Note: the PDK is modified. The flow below ran on ASAP7 with modified .lib files, in which the cells' delays, pin capacitances and power were randomly rescaled. The results are therefore not those of the original ASAP7. The other PDK files (.lef, .gds, wire RC) are unchanged.

[src/rtl/rns_scaler_iter.sv]
// rns_scaler_iter: multi-pass scaler by 2^N over the RNS set {2^(N+1)-1, 2^N, 2^N-1}.
// Each pass takes two cycles (modular subtract/rotate, then CRT rebuild of the
// 2^N channel); operands are accepted only in IDLE and held in DONE until taken.
module rns_scaler_iter #(
  parameter int N          = 5,
  parameter int MAX_PASSES = 3,
  parameter int PASS_W     = 3
) (
  input  logic              clk,
  input  logic              rst,
  input  logic              in_valid,
  output logic              in_ready,
  input  logic [N:0]        in_r1,
  input  logic [N-1:0]      in_r2,
  input  logic [N-1:0]      in_r3,
  input  logic [PASS_W-1:0] in_passes,
  output logic              out_valid,
  input  logic              out_ready,
  output logic [N:0]        out_r1,
  output logic [N-1:0]      out_r2,
  output logic [N-1:0]      out_r3,
  output logic              out_sat
);

  typedef enum logic [1:0] {IDLE, CALC_A, CALC_B, DONE} state_t;

  state_t              r_state, w_next;
  logic [N:0]          r_x1, r_y1;
  logic [N-1:0]        r_x2, r_x3, r_y3;
  logic [PASS_W-1:0]   r_cnt;
  logic                r_sat;

  logic [PASS_W-1:0]   w_p;
  logic                w_sat;
  logic [N:0]          w_y1, w_diff, w_t;
  logic [N-1:0]        w_y3, w_klo, w_y2;

  // (a - b) mod 2^(N+1)-1 with end-around carry; all-ones collapses to 0
  function automatic logic [N:0] sub_m1(input logic [N:0] a, input logic [N:0] b);
    logic [N+1:0] s;
    logic [N:0]   r;
    s = {1'b0, a} + {1'b0, ~b};
    r = s[N:0] + {{N{1'b0}}, s[N+1]};
    return (&r) ? '0 : r;
  endfunction

  // (a - b) mod 2^N-1 with end-around carry; all-ones collapses to 0
  function automatic logic [N-1:0] sub_m3(input logic [N-1:0] a, input logic [N-1:0] b);
    logic [N:0]   s;
    logic [N-1:0] r;
    s = {1'b0, a} + {1'b0, ~b};
    r = s[N-1:0] + {{(N-1){1'b0}}, s[N]};
    return (&r) ? '0 : r;
  endfunction

  // Pass-count clamp and saturation flag for the operand being offered
  always_comb begin
    w_sat = (in_passes > PASS_W'(MAX_PASSES));
    w_p   = w_sat ? PASS_W'(MAX_PASSES) : in_passes;
  end

  // Per-pass arithmetic. Multiplying by 2^-N is rotl1 mod m1 and identity mod m3.
  // CRT: Y = y3 + m3*k with k = (y1-y3)*m3^-1 mod m1, and m3^-1 = -2 mod m1, so
  // k is the ones-complement of rotl1(y1-y3); Y mod 2^N then reduces to y3 - k.
  always_comb begin
    w_y1   = '0;
    w_y3   = '0;
    w_diff = sub_m1(r_x1, {1'b0, r_x2});
    w_y1   = {w_diff[N-1:0], w_diff[N]};
    w_y3   = sub_m3(r_x3, r_x2);
    w_t    = sub_m1(r_y1, {1'b0, r_y3});
    w_t    = {w_t[N-1:0], w_t[N]};
    w_klo  = (w_t == '0) ? '0 : ~w_t[N-1:0];
    w_y2   = r_y3 - w_klo;
  end

  // State register
  always_ff @(posedge clk or posedge rst) begin
    if (rst) r_state <= IDLE;
    else     r_state <= w_next;
  end

  // Next-state and handshake outputs
  always_comb begin
    w_next    = r_state;
    in_ready  = 1'b0;
    out_valid = 1'b0;
    case (r_state)
      IDLE: begin
        in_ready = 1'b1;
        if (in_valid) w_next = (w_p == '0) ? DONE : CALC_A;
      end
      CALC_A: w_next = CALC_B;
      CALC_B: w_next = (r_cnt == PASS_W'(1)) ? DONE : CALC_A;
      DONE: begin
        out_valid = 1'b1;
        if (out_ready) w_next = IDLE;
      end
      default: w_next = IDLE;
    endcase
  end

  // Operand capture, working residues and pass counter
  always_ff @(posedge clk or posedge rst) begin
    if (rst) begin
      r_x1  <= '0;
      r_x2  <= '0;
      r_x3  <= '0;
      r_y1  <= '0;
      r_y3  <= '0;
      r_cnt <= '0;
      r_sat <= 1'b0;
    end else begin
      case (r_state)
        IDLE: if (in_valid) begin
          r_x1  <= (&in_r1) ? '0 : in_r1;
          r_x2  <= in_r2;
          r_x3  <= (&in_r3) ? '0 : in_r3;
          r_cnt <= w_p;
          r_sat <= w_sat;
        end
        CALC_A: begin
          r_y1 <= w_y1;
          r_y3 <= w_y3;
        end
        CALC_B: begin
          r_x1  <= r_y1;
          r_x2  <= w_y2;
          r_x3  <= r_y3;
          r_cnt <= r_cnt - PASS_W'(1);
        end
        default: ;
      endcase
    end
  end

  assign out_r1  = r_x1;
  assign out_r2  = r_x2;
  assign out_r3  = r_x3;
  assign out_sat = r_sat;

endmodule
[config.mk]
export PLATFORM = asap7
export DESIGN_NAME = rns_scaler_iter
export DESIGN_NICKNAME = d
export VERILOG_FILES = /design/src/rtl/rns_scaler_iter.sv
export SDC_FILE = /design/constraint.sdc
export NUM_CORES = 1
export LEC_CHECK = 0
export ABC_AREA = 1
export BC_NLDM_LIB_FILES = /design/modified/asap7sc7p5t_AO_RVT_FF_nldm_211120.lib /design/modified/asap7sc7p5t_INVBUF_RVT_FF_nldm_220122.lib /design/modified/asap7sc7p5t_OA_RVT_FF_nldm_211120.lib /design/modified/asap7sc7p5t_SIMPLE_RVT_FF_nldm_211120.lib /design/modified/asap7sc7p5t_SEQ_RVT_FF_nldm_220123.lib
export BUFFER_PORTS_ARGS = -buffer_cell BUFx3_ASAP7_75t_R
export CAP_MARGIN = 25
export CORE_MARGIN = 2.5
export CORE_UTILIZATION = 63
export CORNER = BC
export CTS_CLUSTER_DIAMETER = 30
export CTS_CLUSTER_SIZE = 25
export DETAILED_ROUTE_END_ITERATION = 10
export PLACE_DENSITY_LB_ADDON = 0.15
export SETUP_SLACK_MARGIN = 20.0
export SYNTH_ARGS = -nofsm -noshare
export SYNTH_HDL_FRONTEND = slang
export SYNTH_SLANG_ARGS = --single-unit
[constraint.sdc]
# times in ps, capacitances in fF
create_clock -name clk -period 1120 [get_ports clk]
set_clock_uncertainty 20 [all_clocks]
set_input_delay 112 -clock clk [delete_from_list [all_inputs] [get_ports clk]]
set_output_delay 112 -clock clk [all_outputs]
set_load 1 [all_outputs]
[asap7_excerpts/config.mk]
# Excerpt of asap7/config.mk
# A value set with ?= is a default, which the design's own settings replace.
export DONT_USE_CELLS          = *x1p*_ASAP7* *xp*_ASAP7*
export DONT_USE_CELLS          += SDF* ICG*
export IO_PLACER_H             ?= M4
export IO_PLACER_V             ?= M5
export MIN_ROUTING_LAYER       ?= M2
export MIN_CLK_ROUTING_LAYER   ?= M4
export MAX_ROUTING_LAYER       ?= M7
[asap7_excerpts/tech.lef]
# Excerpt of asap7/lef/asap7_tech_1x_201209.lef
LAYER M2
  TYPE ROUTING ;
  DIRECTION HORIZONTAL ;
  WIDTH 0.018 ;
  PITCH 0.045 0.036 ;
END M2
LAYER M3
  TYPE ROUTING ;
  DIRECTION VERTICAL ;
  PITCH 0.036 ;
  WIDTH 0.018 ;
END M3
LAYER M4
  TYPE ROUTING ;
  DIRECTION HORIZONTAL ;
  PITCH 0.048 ;
  WIDTH 0.024 ;
END M4
LAYER M5
  TYPE ROUTING ;
  DIRECTION VERTICAL ;
  PITCH 0.048 ;
  WIDTH 0.024 ;
END M5
LAYER M6
  TYPE ROUTING ;
  DIRECTION HORIZONTAL ;
  PITCH 0.064 ;
  WIDTH 0.032 ;
END M6
LAYER M7
  TYPE ROUTING ;
  DIRECTION VERTICAL ;
  PITCH 0.064 ;
  WIDTH 0.032 ;
  TYPE ROUTING ;
  DIRECTION VERTICAL ;
END M7
# Excerpt of asap7/lef/asap7sc7p5t_28_R_1x_220121a.lef
SITE asap7sc7p5t
  CLASS CORE ;
  SIZE 0.054 BY 0.270 ;
END asap7sc7p5t
[asap7_excerpts/setRC.tcl]
# Excerpt of asap7/setRC.tcl
# kohm/um and fF/um, for estimates until the routed wires are extracted.
set_layer_rc -layer M2 -resistance 4.62311E-02 -capacitance 1.84542E-01
set_layer_rc -layer M3 -resistance 3.63251E-02 -capacitance 1.53955E-01
set_layer_rc -layer M4 -resistance 2.03083E-02 -capacitance 1.89434E-01
set_layer_rc -layer M5 -resistance 1.93005E-02 -capacitance 1.71593E-01
set_layer_rc -layer M6 -resistance 1.18619E-02 -capacitance 1.76146E-01
set_layer_rc -layer M7 -resistance 1.25311E-02 -capacitance 1.47030E-01
set_wire_rc -signal -resistance 3.23151E-02 -capacitance 1.73323E-01
set_wire_rc -clock -resistance 5.13971E-02 -capacitance 1.44549E-01
[asap7_excerpts/modified/cells.lib]
/* modified .lib: these are not the original PDK's values */
/* An excerpt, not the whole library; the values are the modified ones that the flow read. Cells:
   for some kinds of gate, the type with the most total area after synthesis of the first run. It
   also covers part of the worst setup path after layout of the first run. Some of that path's arcs
   have their delay table, with only the index points near the path's slews and loads. Of an arc's
   conditions, only those that set its delay on the path are kept. Further tables are examples, with
   their first few index points only. Units and nominal conditions, the same in each file, are given
   once. Everything else is left out. */
/* /design/modified/asap7sc7p5t_AO_RVT_FF_nldm_211120.lib (modified) */
library (asap7sc7p5t_AO_RVT_FF_nldm_211120) {
  delay_model : table_lookup;
  capacitive_load_unit (1,ff);
  leakage_power_unit : "1pW";
  time_unit : "1ps";
  voltage_unit : "1V";
  nom_voltage : 0.77;
  lu_table_template (delay_template_7x7_x1) {
    variable_1 : input_net_transition;
    variable_2 : total_output_net_capacitance;
  }
  cell (AO21x1_ASAP7_75t_R) {
    area : 0.08748;
    leakage_power () {
      value : 137.785;
    }
    pin (Y) {
      direction : output;
      function : "(A1 * A2) + (B)";
      timing () {
        related_pin : "B";
        timing_sense : positive_unate;
        timing_type : combinational;
        when : "(!A1 * A2)";
        cell_rise (delay_template_7x7_x1) {
          index_1 ("5, 10");
          index_2 ("0.72, 1.44");
          values ( \
            "8.2744, 9.98216", \
            "9.46544, 11.1507" \
          );
        }
      }
    }
    pin (A1) {
      direction : input;
      capacitance : 0.719209;
    }
    pin (A2) {
      direction : input;
      capacitance : 0.735641;
    }
    pin (B) {
      direction : input;
      capacitance : 0.735977;
    }
  }
}
/* /design/modified/asap7sc7p5t_INVBUF_RVT_FF_nldm_220122.lib (modified) */
library (asap7sc7p5t_INVBUF_RVT_FF_nldm_211120) {
  lu_table_template (delay_template_7x7_x1) {
    variable_1 : input_net_transition;
    variable_2 : total_output_net_capacitance;
  }
  power_lut_template (power_template_7x7_x1) {
    variable_1 : input_transition_time;
    variable_2 : total_output_net_capacitance;
  }
  cell (BUFx6f_ASAP7_75t_R) {
    area : 0.1458;
    leakage_power () {
      value : 574.046;
    }
    pin (Y) {
      direction : output;
      function : "A";
      timing () {
        related_pin : "A";
        timing_sense : positive_unate;
        timing_type : combinational;
        cell_rise (delay_template_7x7_x1) {
          index_1 ("5, 10");
          index_2 ("2.88, 5.76, 11.52");
          values ( \
            "14.1981, 16.3554, 20.0861", \
            "16.1991, 18.3455, 22.0438" \
          );
        }
      }
    }
    pin (A) {
      direction : input;
      capacitance : 1.35982;
    }
  }
  cell (INVx1_ASAP7_75t_R) {
    area : 0.04374;
    leakage_power () {
      value : 61.3185;
    }
    pin (Y) {
      direction : output;
      function : "!A";
      timing () {
        related_pin : "A";
        timing_sense : negative_unate;
        timing_type : combinational;
        cell_rise (delay_template_7x7_x1) {
          index_1 ("20, 40");
          index_2 ("2.88, 5.76");
          values ( \
            "18.4854, 27.2296", \
            "24.6568, 35.1999" \
          );
        }
      }
      internal_power () {
        related_pin : "A";
        rise_power (power_template_7x7_x1) {
          index_1 ("5, 10, 20");
          index_2 ("0.72, 1.44, 2.88");
          values ( \
            "0.126452, 0.130234, 0.133337", \
            "0.121752, 0.124028, 0.126332", \
            "0.123394, 0.124283, 0.125025" \
          );
        }
      }
    }
    pin (A) {
      direction : input;
      capacitance : 0.690553;
    }
  }
}
/* /design/modified/asap7sc7p5t_OA_RVT_FF_nldm_211120.lib (modified) */
library (asap7sc7p5t_OA_RVT_FF_nldm_211120) {
  lu_table_template (delay_template_7x7_x1) {
    variable_1 : input_net_transition;
    variable_2 : total_output_net_capacitance;
  }
  cell (OA211x2_ASAP7_75t_R) {
    area : 0.11664;
    leakage_power () {
      value : 131.844;
    }
    pin (Y) {
      direction : output;
      function : "(A1 * B * C) + (A2 * B * C)";
      timing () {
        related_pin : "C";
        timing_sense : positive_unate;
        timing_type : combinational;
        when : "(A1 * !A2 * B)";
        cell_rise (delay_template_7x7_x1) {
          index_1 ("10, 20, 40");
          index_2 ("1.44, 2.88");
          values ( \
            "17.8204, 20.2692", \
            "18.9751, 21.4111", \
            "20.7674, 23.2541" \
          );
        }
      }
    }
    pin (A1) {
      direction : input;
      capacitance : 0.633164;
    }
    pin (A2) {
      direction : input;
      capacitance : 0.66739;
    }
    pin (B) {
      direction : input;
      capacitance : 0.51131;
    }
    pin (C) {
      direction : input;
      capacitance : 0.523295;
    }
  }
}
/* /design/modified/asap7sc7p5t_SIMPLE_RVT_FF_nldm_211120.lib (modified) */
library (asap7sc7p5t_SIMPLE_RVT_FF_nldm_250407) {
  lu_table_template (delay_template_7x7) {
    variable_1 : input_net_transition;
    variable_2 : total_output_net_capacitance;
  }
  power_lut_template (power_template_7x7) {
    variable_1 : input_transition_time;
    variable_2 : total_output_net_capacitance;
  }
  cell (AND2x2_ASAP7_75t_R) {
    area : 0.08748;
    cell_leakage_power : 164.501;
    leakage_power () {
      value : 164.501;
    }
    pin (Y) {
      direction : output;
      function : "(A * B)";
      timing () {
        related_pin : "A";
        timing_sense : positive_unate;
        timing_type : combinational;
        cell_fall (delay_template_7x7) {
          index_1 ("5, 10, 20, 40");
          index_2 ("2.88, 5.76");
          values ( \
            "12.7838, 15.6602", \
            "14.0596, 16.9394", \
            "16.5548, 19.4378", \
            "20.5789, 23.5247" \
          );
        }
      }
      internal_power () {
        related_pin : "B";
        rise_power (power_template_7x7) {
          index_1 ("5, 10");
          index_2 ("1.44, 2.88");
          values ( \
            "0.843112, 0.871267", \
            "0.830363, 0.854973" \
          );
        }
      }
    }
    pin (A) {
      direction : input;
      capacitance : 0.497664;
    }
    pin (B) {
      direction : input;
      capacitance : 0.50777;
    }
  }
  cell (FAx1_ASAP7_75t_R) {
    area : 0.20412;
    cell_leakage_power : 258.865;
    leakage_power () {
      value : 258.865;
    }
    pin (CON) {
      direction : output;
      function : "(!A * !B) + (!A * !CI) + (!B * !CI)";
    }
    pin (SN) {
      direction : output;
      function : "(A * B * !CI) + (A * !B * CI) + (!A * B * CI) + (!A * !B * !CI)";
      timing () {
        related_pin : "CI";
        timing_sense : non_unate;
        timing_type : combinational;
        cell_fall (delay_template_7x7) {
          index_1 ("40, 80");
          index_2 ("0.72, 1.44");
          values ( \
            "46.1144, 58.8301", \
            "55.9964, 70.7904" \
          );
        }
      }
    }
    pin (A) {
      direction : input;
      capacitance : 2.4315;
    }
    pin (B) {
      direction : input;
      capacitance : 2.66796;
    }
    pin (CI) {
      direction : input;
      capacitance : 1.96504;
    }
  }
  cell (NAND2x1_ASAP7_75t_R) {
    area : 0.08748;
    cell_leakage_power : 115.376;
    leakage_power () {
      value : 115.376;
    }
    pin (Y) {
      direction : output;
      function : "(!A) + (!B)";
      timing () {
        related_pin : "A";
        timing_sense : negative_unate;
        timing_type : combinational;
        cell_rise (delay_template_7x7) {
          index_1 ("40, 80");
          index_2 ("0.72, 1.44");
          values ( \
            "17.3171, 20.5512", \
            "23.7585, 28.0006" \
          );
        }
      }
    }
    pin (A) {
      direction : input;
      capacitance : 1.20846;
    }
    pin (B) {
      direction : input;
      capacitance : 1.21022;
    }
  }
  cell (NOR2x1_ASAP7_75t_R) {
    area : 0.08748;
    cell_leakage_power : 69.2681;
    leakage_power () {
      value : 69.2681;
    }
    pin (Y) {
      direction : output;
      function : "(!A * !B)";
      timing () {
        related_pin : "A";
        timing_sense : negative_unate;
        timing_type : combinational;
        cell_rise (delay_template_7x7) {
          index_1 ("5, 10");
          index_2 ("0.72, 1.44, 2.88");
          values ( \
            "8.44325, 10.794, 15.3917", \
            "9.95984, 12.3856, 17.0063" \
          );
        }
      }
    }
    pin (A) {
      direction : input;
      capacitance : 1.20928;
    }
    pin (B) {
      direction : input;
      capacitance : 1.22565;
    }
  }
  cell (OR2x2_ASAP7_75t_R) {
    area : 0.08748;
    cell_leakage_power : 231.754;
    leakage_power () {
      value : 231.754;
    }
    pin (Y) {
      direction : output;
      function : "(A) + (B)";
      timing () {
        related_pin : "A";
        timing_sense : positive_unate;
        timing_type : combinational;
        cell_rise (delay_template_7x7) {
          index_1 ("5, 10");
          index_2 ("1.44, 2.88, 5.76");
          values ( \
            "11.2841, 13.1448, 16.425", \
            "12.5171, 14.3729, 17.6592" \
          );
        }
      }
    }
    pin (A) {
      direction : input;
      capacitance : 0.568378;
    }
    pin (B) {
      direction : input;
      capacitance : 0.566322;
    }
  }
  cell (TIEHIx1_ASAP7_75t_R) {
    area : 0.04374;
    cell_leakage_power : 1.44429;
    leakage_power () {
      value : 1.44429;
    }
    pin (H) {
      direction : output;
      function : "1";
    }
  }
  cell (XOR2x2_ASAP7_75t_R) {
    area : 0.16038;
    cell_leakage_power : 219.231;
    leakage_power () {
      value : 219.231;
    }
    pin (Y) {
      direction : output;
      function : "(A * !B) + (!A * B)";
      timing () {
        related_pin : "A";
        timing_sense : non_unate;
        timing_type : combinational;
        cell_rise (delay_template_7x7) {
          index_1 ("5, 10, 20");
          index_2 ("1.44, 2.88, 5.76");
          values ( \
            "16.4296, 18.2684, 21.3985", \
            "17.4733, 19.315, 22.4444", \
            "19.2883, 21.1315, 24.263" \
          );
        }
      }
    }
    pin (A) {
      direction : input;
      capacitance : 1.25474;
    }
    pin (B) {
      direction : input;
      capacitance : 1.36299;
    }
  }
}
/* /design/modified/asap7sc7p5t_SEQ_RVT_FF_nldm_220123.lib (modified) */
library (asap7sc7p5t_SEQ_RVT_FF_nldm_220123) {
  lu_table_template (delay_template_7x7) {
    variable_1 : input_net_transition;
    variable_2 : total_output_net_capacitance;
  }
  power_lut_template (passive_power_template_7x1) {
    variable_1 : input_transition_time;
  }
  cell (DFFASRHQNx1_ASAP7_75t_R) {
    area : 0.37908;
    leakage_power () {
      value : 429.01;
    }
    pin (QN) {
      direction : output;
      function : "IQN";
      timing () {
        related_pin : "CLK";
        timing_sense : non_unate;
        timing_type : rising_edge;
        cell_fall (delay_template_7x7) {
          index_1 ("10, 20, 40, 80");
          index_2 ("1.44, 2.88, 5.76, 11.52");
          values ( \
            "41.9779, 48.2945, 57.9249, 73.4601", \
            "44.7739, 51.0991, 60.73, 76.2625", \
            "48.9207, 55.2367, 64.8754, 80.4174", \
            "54.4289, 60.7485, 70.3828, 85.9414" \
          );
        }
      }
    }
    pin (CLK) {
      direction : input;
      capacitance : 0.644035;
      internal_power () {
        when : "(!D * !RESETN * !SETN * !QN)";
        rise_power (passive_power_template_7x1) {
          index_1 ("5, 10, 20");
          values ( \
            "0.317775, 0.313177, 0.308723" \
          );
        }
      }
    }
    pin (D) {
      direction : input;
      capacitance : 0.797989;
    }
    pin (RESETN) {
      direction : input;
      capacitance : 1.02772;
    }
    pin (SETN) {
      direction : input;
      capacitance : 1.49051;
    }
    ff (IQN,IQNN) {
      clear : "!SETN";
      clocked_on : "CLK";
      next_state : "!D";
      preset : "!RESETN";
    }
  }
}
# results with the modified .lib
* Yosys cells after proc, flatten, opt, wreduce, memory -nomap -nowiden
Index checks and enable logic that the tools add are counted.
** Operators by class
- Eq/ne operators :: 6
- Reductions and logical operators :: 12
- Shifts and indexed selects :: 0
- $mul :: 0
- $lt $le $gt $ge :: 1
- Bitwise gates (word level) :: 4
- Divide/modulo/power cells :: 0
- $add $sub $neg :: 8
- Mux-type cells :: 22
** Operator list (number)
- 5-bit 2-to-1 mux :: 5
- 6-bit 2-to-1 mux :: 4
- 5-bit case mux with 2 select lines :: 2
- 6-bit AND reduction :: 3
- 6-bit by 6-bit adder with 7-bit output :: 2
- 6-bit by 1-bit adder with 6-bit output :: 2
- 5-bit inverter with 6-bit output :: 2
- 6-bit case mux with 2 select lines :: 1
- 5-bit inverter :: 2
- 5-bit AND reduction :: 2
- 2-bit 2-to-1 mux :: 4
- 2-bit case mux with 4 select lines :: 1
- 5-bit by 5-bit adder with 6-bit output :: 1
- 6-bit zero test :: 1
- 3-bit 2-to-1 mux :: 2
- 3-bit case mux with 2 select lines :: 1
- 2-bit AND reduction :: 3
- 5-bit by 1-bit adder with 5-bit output :: 1
- 5-bit subtractor :: 1
- 2-bit == test, second input constant :: 2
- 2-bit != test, second input constant :: 2
- 3-bit by 1-bit == test with 1-bit output, second input constant :: 1
- 3-bit by 2-bit > comparator with 1-bit output, second input constant :: 1
- 3-bit zero test :: 1
- 5 further kinds :: 6
** Storage, ports and cells
- Memory bits (writable) :: 0
- Word-level logic and storage cells :: 61
- Bits in registers :: 33
- Output and inout bits :: 19
- ROM bits :: 0
- Bits in latches :: 0
- Memories kept :: 0
- Bits of input ports :: 23

* Logic depth before layout (Yosys ltp)
Gate-level depths: netlist of the first run.
- Word-level depth :: 9
- Gate-level depth with buffers :: 18
- Mapped depth without buffers :: 18

* Worst setup path after synthesis of the first run
No wires, ideal clock.
- Path type :: flip-flop to flip-flop
- Start point :: reg r_y3[1]
- End point :: reg r_x2[2] (netlist: out_r2[2])
- Setup slack :: 720.9 ps
- Setup time :: 14.7 ps
- Path buffers :: 1
- Arrival time :: 364.4 ps
- Stages on the path, launching flop included :: 13
- Cell sequence :: DFFASRHQNx1 INVx1 FAx1 BUFx5 AND2x2 AND3x2 AOI21x1 AND2x2 FAx1 FAx1 NAND2x1 OA211x2 AO21x1
** Between the ends
- Cells in the longest elaborated chain, start to end :: 9
** RTL lines
- start, declared :: RTL line 29 : logic [N-1:0] r_x2, r_x3, r_y3;
- start signal, assigned :: RTL line 124 : r_y3 <= w_y3;
- 5-bit inverter with 6-bit output :: RTL line 42 : s = {1'b0, a} + {1'b0, ~b};
- 6-bit by 6-bit adder with 7-bit output :: RTL line 42
- 6-bit by 1-bit adder with 6-bit output :: RTL line 43 : r = s[N:0] + {{N{1'b0}}, s[N+1]};
- 6-bit AND reduction :: RTL line 44 : return (&r) ? '0 : r;
- 6-bit 2-to-1 mux :: RTL line 44
- 6-bit zero test / 5-bit inverter (equally long branches) :: RTL line 73 : w_klo = (w_t == '0) ? '0 : ~w_t[N-1:0];
- 5-bit 2-to-1 mux :: RTL line 73
- 5-bit subtractor (*) :: RTL line 74 : w_y2 = r_y3 - w_klo;
- 5-bit case mux with 2 select lines (*) :: RTL line 114 : case (r_state)
- end signal, assigned :: RTL line 117 : r_x2 <= in_r2;
- end signal, assigned :: RTL line 128 : r_x2 <= w_y2;
- end, declared :: RTL line 29
Every way passes the cells marked *; elsewhere a longest branch is shown, timed or not.
A chain may end at the register's enable or synchronous reset.

* Final worst setup path of the first run
Same ends and word-level chain as after synthesis.

* Use of the excerpt's cells after synthesis of the first run
** Instances and area
- DFFASRHQNx1 :: number 33, total area 12.510 sq um
- INVx1 :: number 66, total area 2.887 sq um
- AND2x2 :: number 28, total area 2.449 sq um
- AO21x1 :: number 25, total area 2.187 sq um
- FAx1 :: number 10, total area 2.041 sq um
- XOR2x2 :: number 12, total area 1.925 sq um
- NAND2x1 :: number 17, total area 1.487 sq um
- OA211x2 :: number 12, total area 1.400 sq um
- NOR2x1 :: number 11, total area 0.962 sq um
- BUFx6f :: number 3, total area 0.437 sq um
- OR2x2 :: number 3, total area 0.262 sq um
- TIEHIx1 :: number 1, total area 0.044 sq um
- types not in the excerpt (28) :: number 89, total area 10.512 sq um
- all cells :: number 310, total area 39.104 sq um

* Cell delays on the worst setup path of the routed design of the first run
With extracted wires. A load is pins plus wire; the timer also models wire resistance, so a delay can differ from the table's value at that load.
** Launch
- Path type :: flip-flop to flip-flop
- Clock arrival at the launching flip-flop :: 51.7 ps
** Arcs
- DFFASRHQNx1 :: arc CLK -> QN, edge in and out rise -> fall, wire delay to the input 0.0 ps, input transition 35.2 ps, output load 5.27 fF, cell delay 62.1 ps, arrival at the output 113.8 ps
- INVx1 :: arc A -> Y, edge in and out fall -> rise, wire delay to the input 0.1 ps, input transition 39.8 ps, output load 4.32 fF, cell delay 29.7 ps, arrival at the output 143.6 ps
- FAx1 :: arc B -> SN, edge in and out rise -> rise, wire delay to the input 0.3 ps, input transition 40.4 ps, output load 7.24 fF, cell delay 145.1 ps, arrival at the output 289.0 ps
- AND2x2 :: arc B -> Y, edge in and out rise -> rise, wire delay to the input 0.4 ps, input transition 192.0 ps, output load 0.63 fF, cell delay 23.9 ps, arrival at the output 313.3 ps
- AND3x2 :: arc C -> Y, edge in and out rise -> rise, wire delay to the input 0.0 ps, input transition 8.1 ps, output load 4.19 fF, cell delay 19.7 ps, arrival at the output 333.0 ps
- AOI21x1 :: arc A1 -> Y, edge in and out rise -> fall, wire delay to the input 0.3 ps, input transition 14.3 ps, output load 1.90 fF, cell delay 9.0 ps, arrival at the output 342.3 ps
- AND2x2 :: arc A -> Y, edge in and out fall -> fall, wire delay to the input 0.1 ps, input transition 11.6 ps, output load 2.91 fF, cell delay 14.4 ps, arrival at the output 356.8 ps
- FAx1 :: arc CI -> CON, edge in and out fall -> rise, wire delay to the input 0.2 ps, input transition 9.1 ps, output load 3.46 fF, cell delay 37.5 ps, arrival at the output 394.6 ps
- FAx1 :: arc CI -> SN, edge in and out rise -> fall, wire delay to the input 0.2 ps, input transition 72.7 ps, output load 1.24 fF, cell delay 64.5 ps, arrival at the output 459.2 ps
- NAND2x1 :: arc A -> Y, edge in and out fall -> rise, wire delay to the input 0.1 ps, input transition 47.1 ps, output load 0.59 fF, cell delay 17.8 ps, arrival at the output 477.2 ps
- OA211x2 :: arc C -> Y, edge in and out rise -> rise, wire delay to the input 0.0 ps, input transition 18.0 ps, output load 0.83 fF, cell delay 17.7 ps, arrival at the output 494.9 ps
- AO21x1 :: arc B -> Y, edge in and out rise -> rise, wire delay to the input 0.1 ps, input transition 8.5 ps, output load 0.83 fF, cell delay 9.4 ps, arrival at the output 504.3 ps
** End of the path
- Arrival time :: 504.4 ps
- Required time :: 1138.6 ps
- Setup slack :: 634.2 ps

# results with the modified .lib
==> impl_metrics.toml, run 1 <==
[run_status]
status = "complete, no violations"

[synth]
ys_ff_latch = 33
ys_seq_area_share_pct = 31.99
synth_largest_area_cell = "DFFASRHQNx1"
synth_top_area_share_pct = 31.99
avgSynthCellArea_um2 = 0.1261
synthCells = 310
yosys-top-cells-area = "DFFASRHQNx1 (32%), INVx1 (7.4%), AND2x2 (6.3%)"
synth_area_um2 = 39.10
yosysWarnings = 1
yosysUniqueCellTypes = 40

[worst_hold_path]
hold_path_depth = 2
holdPathEnd = "out_sat"
worstHoldStart = "out_sat"
hp-class = "reg -> reg"

[sta]
fin_crit_sh_pct = 43.37
max_clock_freq_mhz = 2059
setup_viol = 0
setup_tns_ps = 0
slew_headroom_pct = 39.99
rsz0062_at_grt = "false"
finalHoldViolations = 0
tightest_slew_ps = 192.0
min_period_ps = 485.8
slew_violations = 0

[global_route]
grt_first_pass_wirelength_um = 1354
grt.total_usage_pct = 6.384
grt_max_degree = 34
overflow = 0
grt_pass1_vias = 2744

[die]
num_io_pins = 42
core_um2 = 59.19
die-area_um2 = 165.8
die_h_um = 12.88
num_rows = 28
fp.dieW_um = 12.88
initial_core_util_pct = 66.06

[critical_path]
r2r_setup_slack_ps = 634
path_class = "reg -> reg"
max_stage_delay_ps = 145
startpoint_type = "register"
critical_path.top_delay_family = "adder cells"
r2r_end = "out_r2[2]"
path_cells = "INVx1, FAx1, AND2x2, AND3x2, AOI21x1, AND2x2, FAx1, FAx1, NAND2x1, OA211x2, AO21x1"
r2r_cells = 11
end_kind = "register"
r2r-start = "r_y3[1]"
crit_top_cell = "FAx1"
critPathMaxFanout = 6
cp_slowest_cell = "FAx1"
crit_arrival_ps = 504
path_buf_inv = 1
worstPathRequired_ps = 1139

[route]
wl_um = 855
top_layer_used = "M5"
drc = 0
wl_m3_um = 434
drt_iter0_drc = 98
drtAntennaViolNets = 0
firstDrtPassIters = 2
num_vias = 2888
wirelength_m2_um = 277
avgViaCountPerCell = 6.594
drt-wirelength-per-cell_um = 1.952
wl_m4_um = 116

[finish]
antenna_cells = 0
final_common_cell = "INVx1"
nFillCells = 318
layout_common_cells = "INVx1 (67), BUFx3 (42), DFFASRHQNx1 (33), TIEHIx1 (33), AND2x2 (28)"
nets = 414
drive_gt1_share_pct = 33.51
area_growth_pct = 15.81

[clock_tree]
numCtsBuffers = 5
clk_latency_ps = 52
clk_path_buf_depth = 2
root_buffer = "BUFx2"
cts_tree = "done"
clock_sinks = 33
ctsResizeCount = 0
htree_num_levels = 2
clk_pin_slew_worst_paths_ps = 35
cts_setup_buffers = 0
hold_buffers = 0

[placement]
gp_congestion = 0.5794
dp_hpwl_um = 721
portBuffers = 41

[flow_run]
maxCapViolCount = 0
area by class of cell:
| type | count | area (µm²) | share of cell area, % |
|---|---|---|---|
| Inverter | 69 | 3.106 | 6.858 |
| Clock inverter | 3 | 0.1895 | 0.4185 |
| Timing Repair Buffer | 42 | 3.674 | 8.113 |
| Tap cell | 56 | 1.633 | 3.606 |
| Multi-Input combinational cell | 197 | 22.37 | 49.39 |
| Tie cell | 33 | 1.443 | 3.187 |
| Clock buffer | 5 | 0.3645 | 0.8049 |
| Sequential cell | 33 | 12.51 | 27.62 |
stage by stage:
stage               setup WS (ps)  hold slack [ps]  area [µm²]  util, %  instances
global route                620.7            31.57       45.29    76.50        438
global placement            650.8            27.49       44.73    75.57        430
CTS                         636.1            29.65       45.29    76.50        438
detailed placement          642.9            28.45       44.73    75.57        430
finish                      634.2            29.59       45.29    76.50        438
floorplan                   720.9            28.03       40.50        -        342
worst register-to-register path, stage by stage (launching register included):
cell	delay, ps
DFFASRHQNx1	62
INVx1	30
FAx1	145
AND2x2	24
AND3x2	20
AOI21x1	9
AND2x2	15
FAx1	38
FAx1	65
NAND2x1	18
OA211x2	18
AO21x1	9
Yosys cell counts (all sizes together):
cell type and count:
FA 10, AO21 25, OA22 1, XOR2 12
BUF 10, AND5 1, OR2 3, OA21 5
OA211 12, AND3 12, DFFASRHQN 33, OR5 2
AOI21 9, INV 69, AOI22 1, NAND2 17
OAI22 2, OR4 1, NAND3 2, NOR2 12
OR3 4, AND2 29, TIEHI 1, AO22 4
AO32 6, AO221 2, OAI21 12, XNOR2 11
AND4 2
logic make-up after synthesis:
kind of cell    share of synthesized area [%]
compound gates                          22.11
xor+xnor                                9.471
fa+ha+maj                               5.220
buf+inv                                 10.70
flops                                   31.99
other cells                            0.1119
simple gates                            20.40
layer usage:
metal  up-vias  track usage [%]
M7           -                0
M6           0                0
M5           0            1.643
M4          26            2.841
M3         210            13.35
M2        1568            13.03
M1        1084                -
sequential cells by signal, summed over array words and instances, names as in the netlist:
register and flops:
r_cnt 3, r_y1 6, r_y3 5, out_r2 5, r_state 2, out_r3 5
out_sat 1, out_r1 6
worst max path at each step:
stage	slack (ps)	startpoint	endpoint	depth (start not counted)
3_3_place_gp	651	r_y3[1]	out_r2[2]	11
3_5_place_dp	643	r_y3[1]	out_r2[2]	11
4_1_cts	636	r_y3[1]	out_r2[2]	11
5_1_grt	621	r_y3[1]	out_r2[2]	11
2_1_floorplan	721	r_y3[1]	out_r2[2]	12
6_report	634	r_y3[1]	out_r2[2]	11
Power of run 1 is left out: the tool's default activity adds up to more than one toggle a clock period on the data nets, which glitch-free logic cannot reach.
==> inputs of run 2 (changes only) <==
Settings changed: ABC_AREA 1 to 0, CORE_UTILIZATION 63 to 53.
Clock period 1120 ps to 420 ps, I/O delays scaled along.
# results with the modified .lib
==> impl_metrics.toml, run 2 <==
[run_status]
status = "complete, no violations"

[die]
die_h_um = 13.58
die-area_um2 = 184.5
num_io_pins = 42
fp.dieW_um = 13.58
initial_core_util_pct = 54.67
core_um2 = 71.41
num_rows = 31

[sta]
slew_violations = 0
min_period_ps = 398.4
max_clock_freq_mhz = 2510
finalHoldViolations = 0
fin_crit_sh_pct = 94.86
tightest_slew_ps = 143.0
whs_ps = 0.5155
setup_viol = 0
slew_headroom_pct = 55.31
rsz0062_at_grt = "true"

[route]
wl_m4_um = 133
drc = 0
avgViaCountPerCell = 6.640
drt-wirelength-per-cell_um = 1.956
drtAntennaViolNets = 0
num_vias = 3041
drt_iter0_drc = 87
firstDrtPassIters = 4
wl_um = 896
wirelength_m2_um = 297
wl_m3_um = 442

[clock_tree]
root_buffer = "BUFx2"
clk_latency_ps = 52
numCtsBuffers = 5
htree_num_levels = 2
clk_path_buf_depth = 2
clock_sinks = 33
cts_tree = "done"
clk_pin_slew_worst_paths_ps = 35

[placement]
gp_congestion = 0.5949
portBuffers = 41
dp_hpwl_um = 705.3

[finish]
nets = 428
final_common_cell = "BUFx3"
seq_area_um2 = 12.51
multi_input_area_um2 = 22.64
layout_common_cells = "BUFx3 (62), INVx1 (52), DFFASRHQNx1 (33), TIEHIx1 (33), NAND2x1 (24)"
nFillCells = 401
antenna_cells = 0
area_growth_pct = 23.75
drive_gt1_share_pct = 42.17

[synth]
ys_seq_area_share_pct = 32.04
synth_most_common_cell = "INVx1"
yosysUniqueCellTypes = 41
synth_compound_area_share_pct = 23.04
avgSynthCellArea_um2 = 0.1351
synthCells = 289
yosys-top-cells-area = "DFFASRHQNx1 (32%), XNOR2x2 (7.4%), INVx1 (5.9%)"
yosys_most_used_dff = "DFFASRHQNx1"
yosysWarnings = 1
synth_common_cells = "INVx1 (53), DFFASRHQNx1 (33), NAND2x1 (25)"
yosys.area_share.simple_pct = 17.92
synth_top_area_share_pct = 32.04
synth_comb_area_leader = "compound AO/OA/AOI/OAI gates"
ys_ff_latch = 33
synth_area_um2 = 39.05
synthXorXnorAreaFrac_pct = 10.31
synth_largest_area_cell = "DFFASRHQNx1"
async_flop_share_pct = 100.0
synthAdderAreaFrac_pct = 6.572

[critical_path]
crit_top_cell = "XNOR2x2"
max_stage_delay_ps = 50
startpoint_type = "register"
critPathMaxFanout = 3
worstPathRequired_ps = 437
r2r_cells = 18
crit_arrival_ps = 415
end_kind = "register"
r2r_setup_slack_ps = 22
cp_slowest_cell = "DFFASRHQNx1"
path_cells = "INVx2, NAND2x2, FAx1, BUFx3, XOR2x2, XNOR2x2, INVx3, OR3x1, OR4x1, AND3x1, FAx1, BUFx3, FAx1, XNOR2x2, XNOR2x2, XNOR2x2, AO221x1, OAI21x1"
path_class = "reg -> reg"

[worst_hold_path]
hp-class = "in -> async"

[flow_run]
maxCapViolCount = 0

[global_route]
grt.total_usage_pct = 5.900
busiest_layer = "M2"
grt_max_degree = 19
grt_pass1_vias = 2743
overflow = 0
use_m3_pct = 11.74
grt_use_m2_pct = 12.12
grt_first_pass_wirelength_um = 1385
grt_use_m4_pct = 3.571
==> run 2: cell type report <==
cell class / count / share of cell area, %
clock inverter: 3 / 0.2716
inverter: 54 / 5.250
tie: 33 / 2.987
tap: 62 / 3.742
sequential: 33 / 25.89
multi-input combinational: 187 / 46.86
timing repair buffer: 81 / 14.24
clock buffer: 5 / 0.7544
==> run 2: path summary, 6_finish.rpt <==
kind / start / endpoint
setup / recovery: r_y1[0] / out_r2[3]
hold / removal: rst / out_sat
setup reg to reg: r_y1[0] / out_r2[3]
hold reg to reg: r_cnt[1] / r_cnt[1]
max in group asynchronous: rst / r_y3[1]
min in group clk: in_passes[2] / out_sat
==> run 2: critical path: cells and delay by family (launching register included) <==
| kind | cells | cell delay, ps |
|---|---|---|
| buffers and inverters | 4 | 73 |
| flip-flops | 1 | 50 |
| adder cells (fa/ha/maj) | 3 | 70 |
| AO/OA/AOI/OAI | 2 | 24 |
| AND/OR/NAND/NOR | 4 | 60 |
| XOR/XNOR | 5 | 85 |
==> run 2: cells by family after synthesis <==
kind of cell               Yosys count
adders and majority gates           14
other                                1
xor gates and xnor gates            25
DFF                                 33
AOI/OAI and AO/OA                   71
buffers and inverters               68
and+or+nand+nor                     77
==> run 2: through the flow <==
| stage | setup WS, ps | setup TNS (ps) | cell area [µm²] | cells | util [%] |
|---|---|---|---|---|---|
| after floorplan | -13.14 | -25.74 | 40.53 | 321 | - |
| after global placement | 8.178 | 0 | 45.53 | 422 | 63.76 |
| after detailed placement | 3.373 | 0 | 45.53 | 422 | 63.76 |
| after CTS | 16.10 | 0 | 47.90 | 454 | 67.07 |
| after global routing | 12.11 | 0 | 48.32 | 458 | 67.66 |
| final | 21.61 | 0 | 48.32 | 458 | 67.66 |
==> run 2: what timing repair did <==
action | in CTS | in global routing
hold endpoints to repair | 16 | 0
hold buffers | 18 | 0
endpoints found under the setup margin | 3 | 8
pin swaps | 12 | 9
cloned | 0 | 0
resized for setup | 2 | 2
setup buffers | 6 | 4
==> run 2: per-layer routing <==
layer	up-vias	share of wire, %
M6	0	0
M5	0	2.6
M4	29	15
M7	-	0
M3	219	49
M1	1137	-
M2	1656	33
Power of run 2 is left out for the same reason.
==> inputs of run 3 (changes only) <==
Settings changed: REMOVE_ABC_BUFFERS from default to 1.
# results with the modified .lib
==> impl_metrics.toml, run 3 (synthesis gave the netlist of run 2 again) <==
[run_status]
status = "complete, no violations"

[finish]
drive_gt1_share_pct = 43.56
area_growth_pct = 25.43
final_core_util_pct = 68.58
nets = 436
seq_area_um2 = 12.51
multi_input_area_um2 = 22.60
antenna_cells = 0
stdcell_area_um2 = 48.97
final_common_cell = "BUFx3"
nFillCells = 368
layout_common_cells = "BUFx3 (64), INVx1 (51), DFFASRHQNx1 (33), TIEHIx1 (33), BUFx2 (29)"

[flow_run]
maxCapViolCount = 0

[route]
wirelength_m2_um = 306
wl_m4_um = 91
drtAntennaViolNets = 0
drt-wirelength-per-cell_um = 1.918
wl_um = 894
firstDrtPassIters = 4
num_vias = 3027
drt_iter0_drc = 70
avgViaCountPerCell = 6.496
wl_m3_um = 454
drc = 0

[placement]
dp_hpwl_um = 721.6
placed_cell_area_um2 = 45.62
post-place-ws_ps = 7.957
gp_congestion = 0.5557
portBuffers = 41

[sta]
finalHoldViolations = 0
slew_headroom_pct = 63.54
max_clock_freq_mhz = 2461
fin_ws_ps = 13.66
slew_violations = 0
tightest_slew_ps = 116.7
setup_viol = 0
min_period_ps = 406.3
rsz0062_at_grt = "true"
fin_crit_sh_pct = 96.75

[critical_path]
critPathMaxFanout = 3
r2r_end = "out_r2[4]"
cp-startpoint = "r_y1[0]"
path_class = "reg -> reg"
r2r_setup_slack_ps = 14
startpoint_type = "register"
endpoint = "out_r2[4]"
r2r-start = "r_y1[0]"
end_kind = "register"
r2r_cells = 19
worstPathRequired_ps = 439
crit_arrival_ps = 426

[die]
num_rows = 31
core_um2 = 71.41
die_h_um = 13.58
initial_core_util_pct = 54.67
num_io_pins = 42
die-area_um2 = 184.5
fp.dieW_um = 13.58

[global_route]
grt_first_pass_wirelength_um = 1425
grt_pass1_vias = 2930
overflow = 0
grt_max_degree = 34
grt.total_usage_pct = 5.951

[worst_hold_path]
hp-class = "in -> async"

[clock_tree]
htree_num_levels = 2
root_buffer = "BUFx2"
cts_tree = "done"
clk_path_buf_depth = 2
clk_latency_ps = 53
clock_sinks = 33
numCtsBuffers = 5
clk_pin_slew_worst_paths_ps = 38
## run 3: cell types whose count changed in the layout (fill, tap and decap cells not counted)
cell     change
NAND2x2      -1
BUFx2        +6
AND3x2       +1
INVx3        +2
INVx2        -2
NAND2x1      +1
INVx1        -1
BUFx3        +2
AND3x1       -1
INVx5        +1
## run 3: final cells by class
class / count / share of cell area (%)
Inverter: 54 / 5.121
Clock buffer: 5 / 0.7443
Timing Repair Buffer: 89 / 15.30
Tap cell: 62 / 3.692
Tie cell: 33 / 2.947
Multi-Input combinational cell: 187 / 46.14
Clock inverter: 3 / 0.5061
Sequential cell: 33 / 25.54
## run 3: per-stage QoR
stage | setup TNS (ps) | std cells | hold WS, ps
floorplan | -45.14 | 307 | 25.50
global placement | 0 | 424 | 26.94
detailed placement | 0 | 424 | 28.53
CTS | 0 | 461 | 0.4857
global route | 0 | 466 | 1.640
finish | 0 | 466 | 1.564
## run 3: how the worst min path moves through the flow
stage	start	endpoint	depth (start not counted)
4_1_cts	in_r3[4]	out_r3[4]	5
2_1_floorplan	r_cnt[1]	r_cnt[1]	2
3_3_place_gp	r_cnt[1]	r_cnt[1]	2
3_5_place_dp	r_cnt[1]	r_cnt[1]	2
5_1_grt	rst	out_r1[3]	3
6_report	rst	out_r1[3]	3
## run 3: per-layer routing
metal | up-vias | part of all wire, % | global-route usage (%)
M6 | 0 | 0 | 0
M2 | 1666 | 34 | 12.43
M3 | 174 | 51 | 12.63
M7 | - | 0 | 0
M4 | 34 | 10 | 1.960
M1 | 1153 | - | -
M5 | 0 | 4.7 | 1.709
## run 3: timing repair
item                       in CTS  in global routing
pin swaps                      10                  7
gates resized for setup         4                  1
setup endpoints to repair       3                  8
hold buffers                   23                  1
hold endpoints to repair       19                  1
setup buffers                   6                  4
## run 3: worst max-delay path: stages, from the launching register on
cell	delay, ps
DFFASRHQNx1	52
INVx2	12
NAND2x1	11
FAx1	27
BUFx3	25
XOR2x2	19
XNOR2x2	17
INVx3	6
OR3x1	17
OR4x1	22
AND3x2	12
FAx1	28
BUFx3	29
BUFx6f	17
OA211x2	16
INVx1	6
OA211x2	22
AOI211x1	10
XNOR2x2	19
AOI21x1	7
Power of run 3 is left out for the same reason.
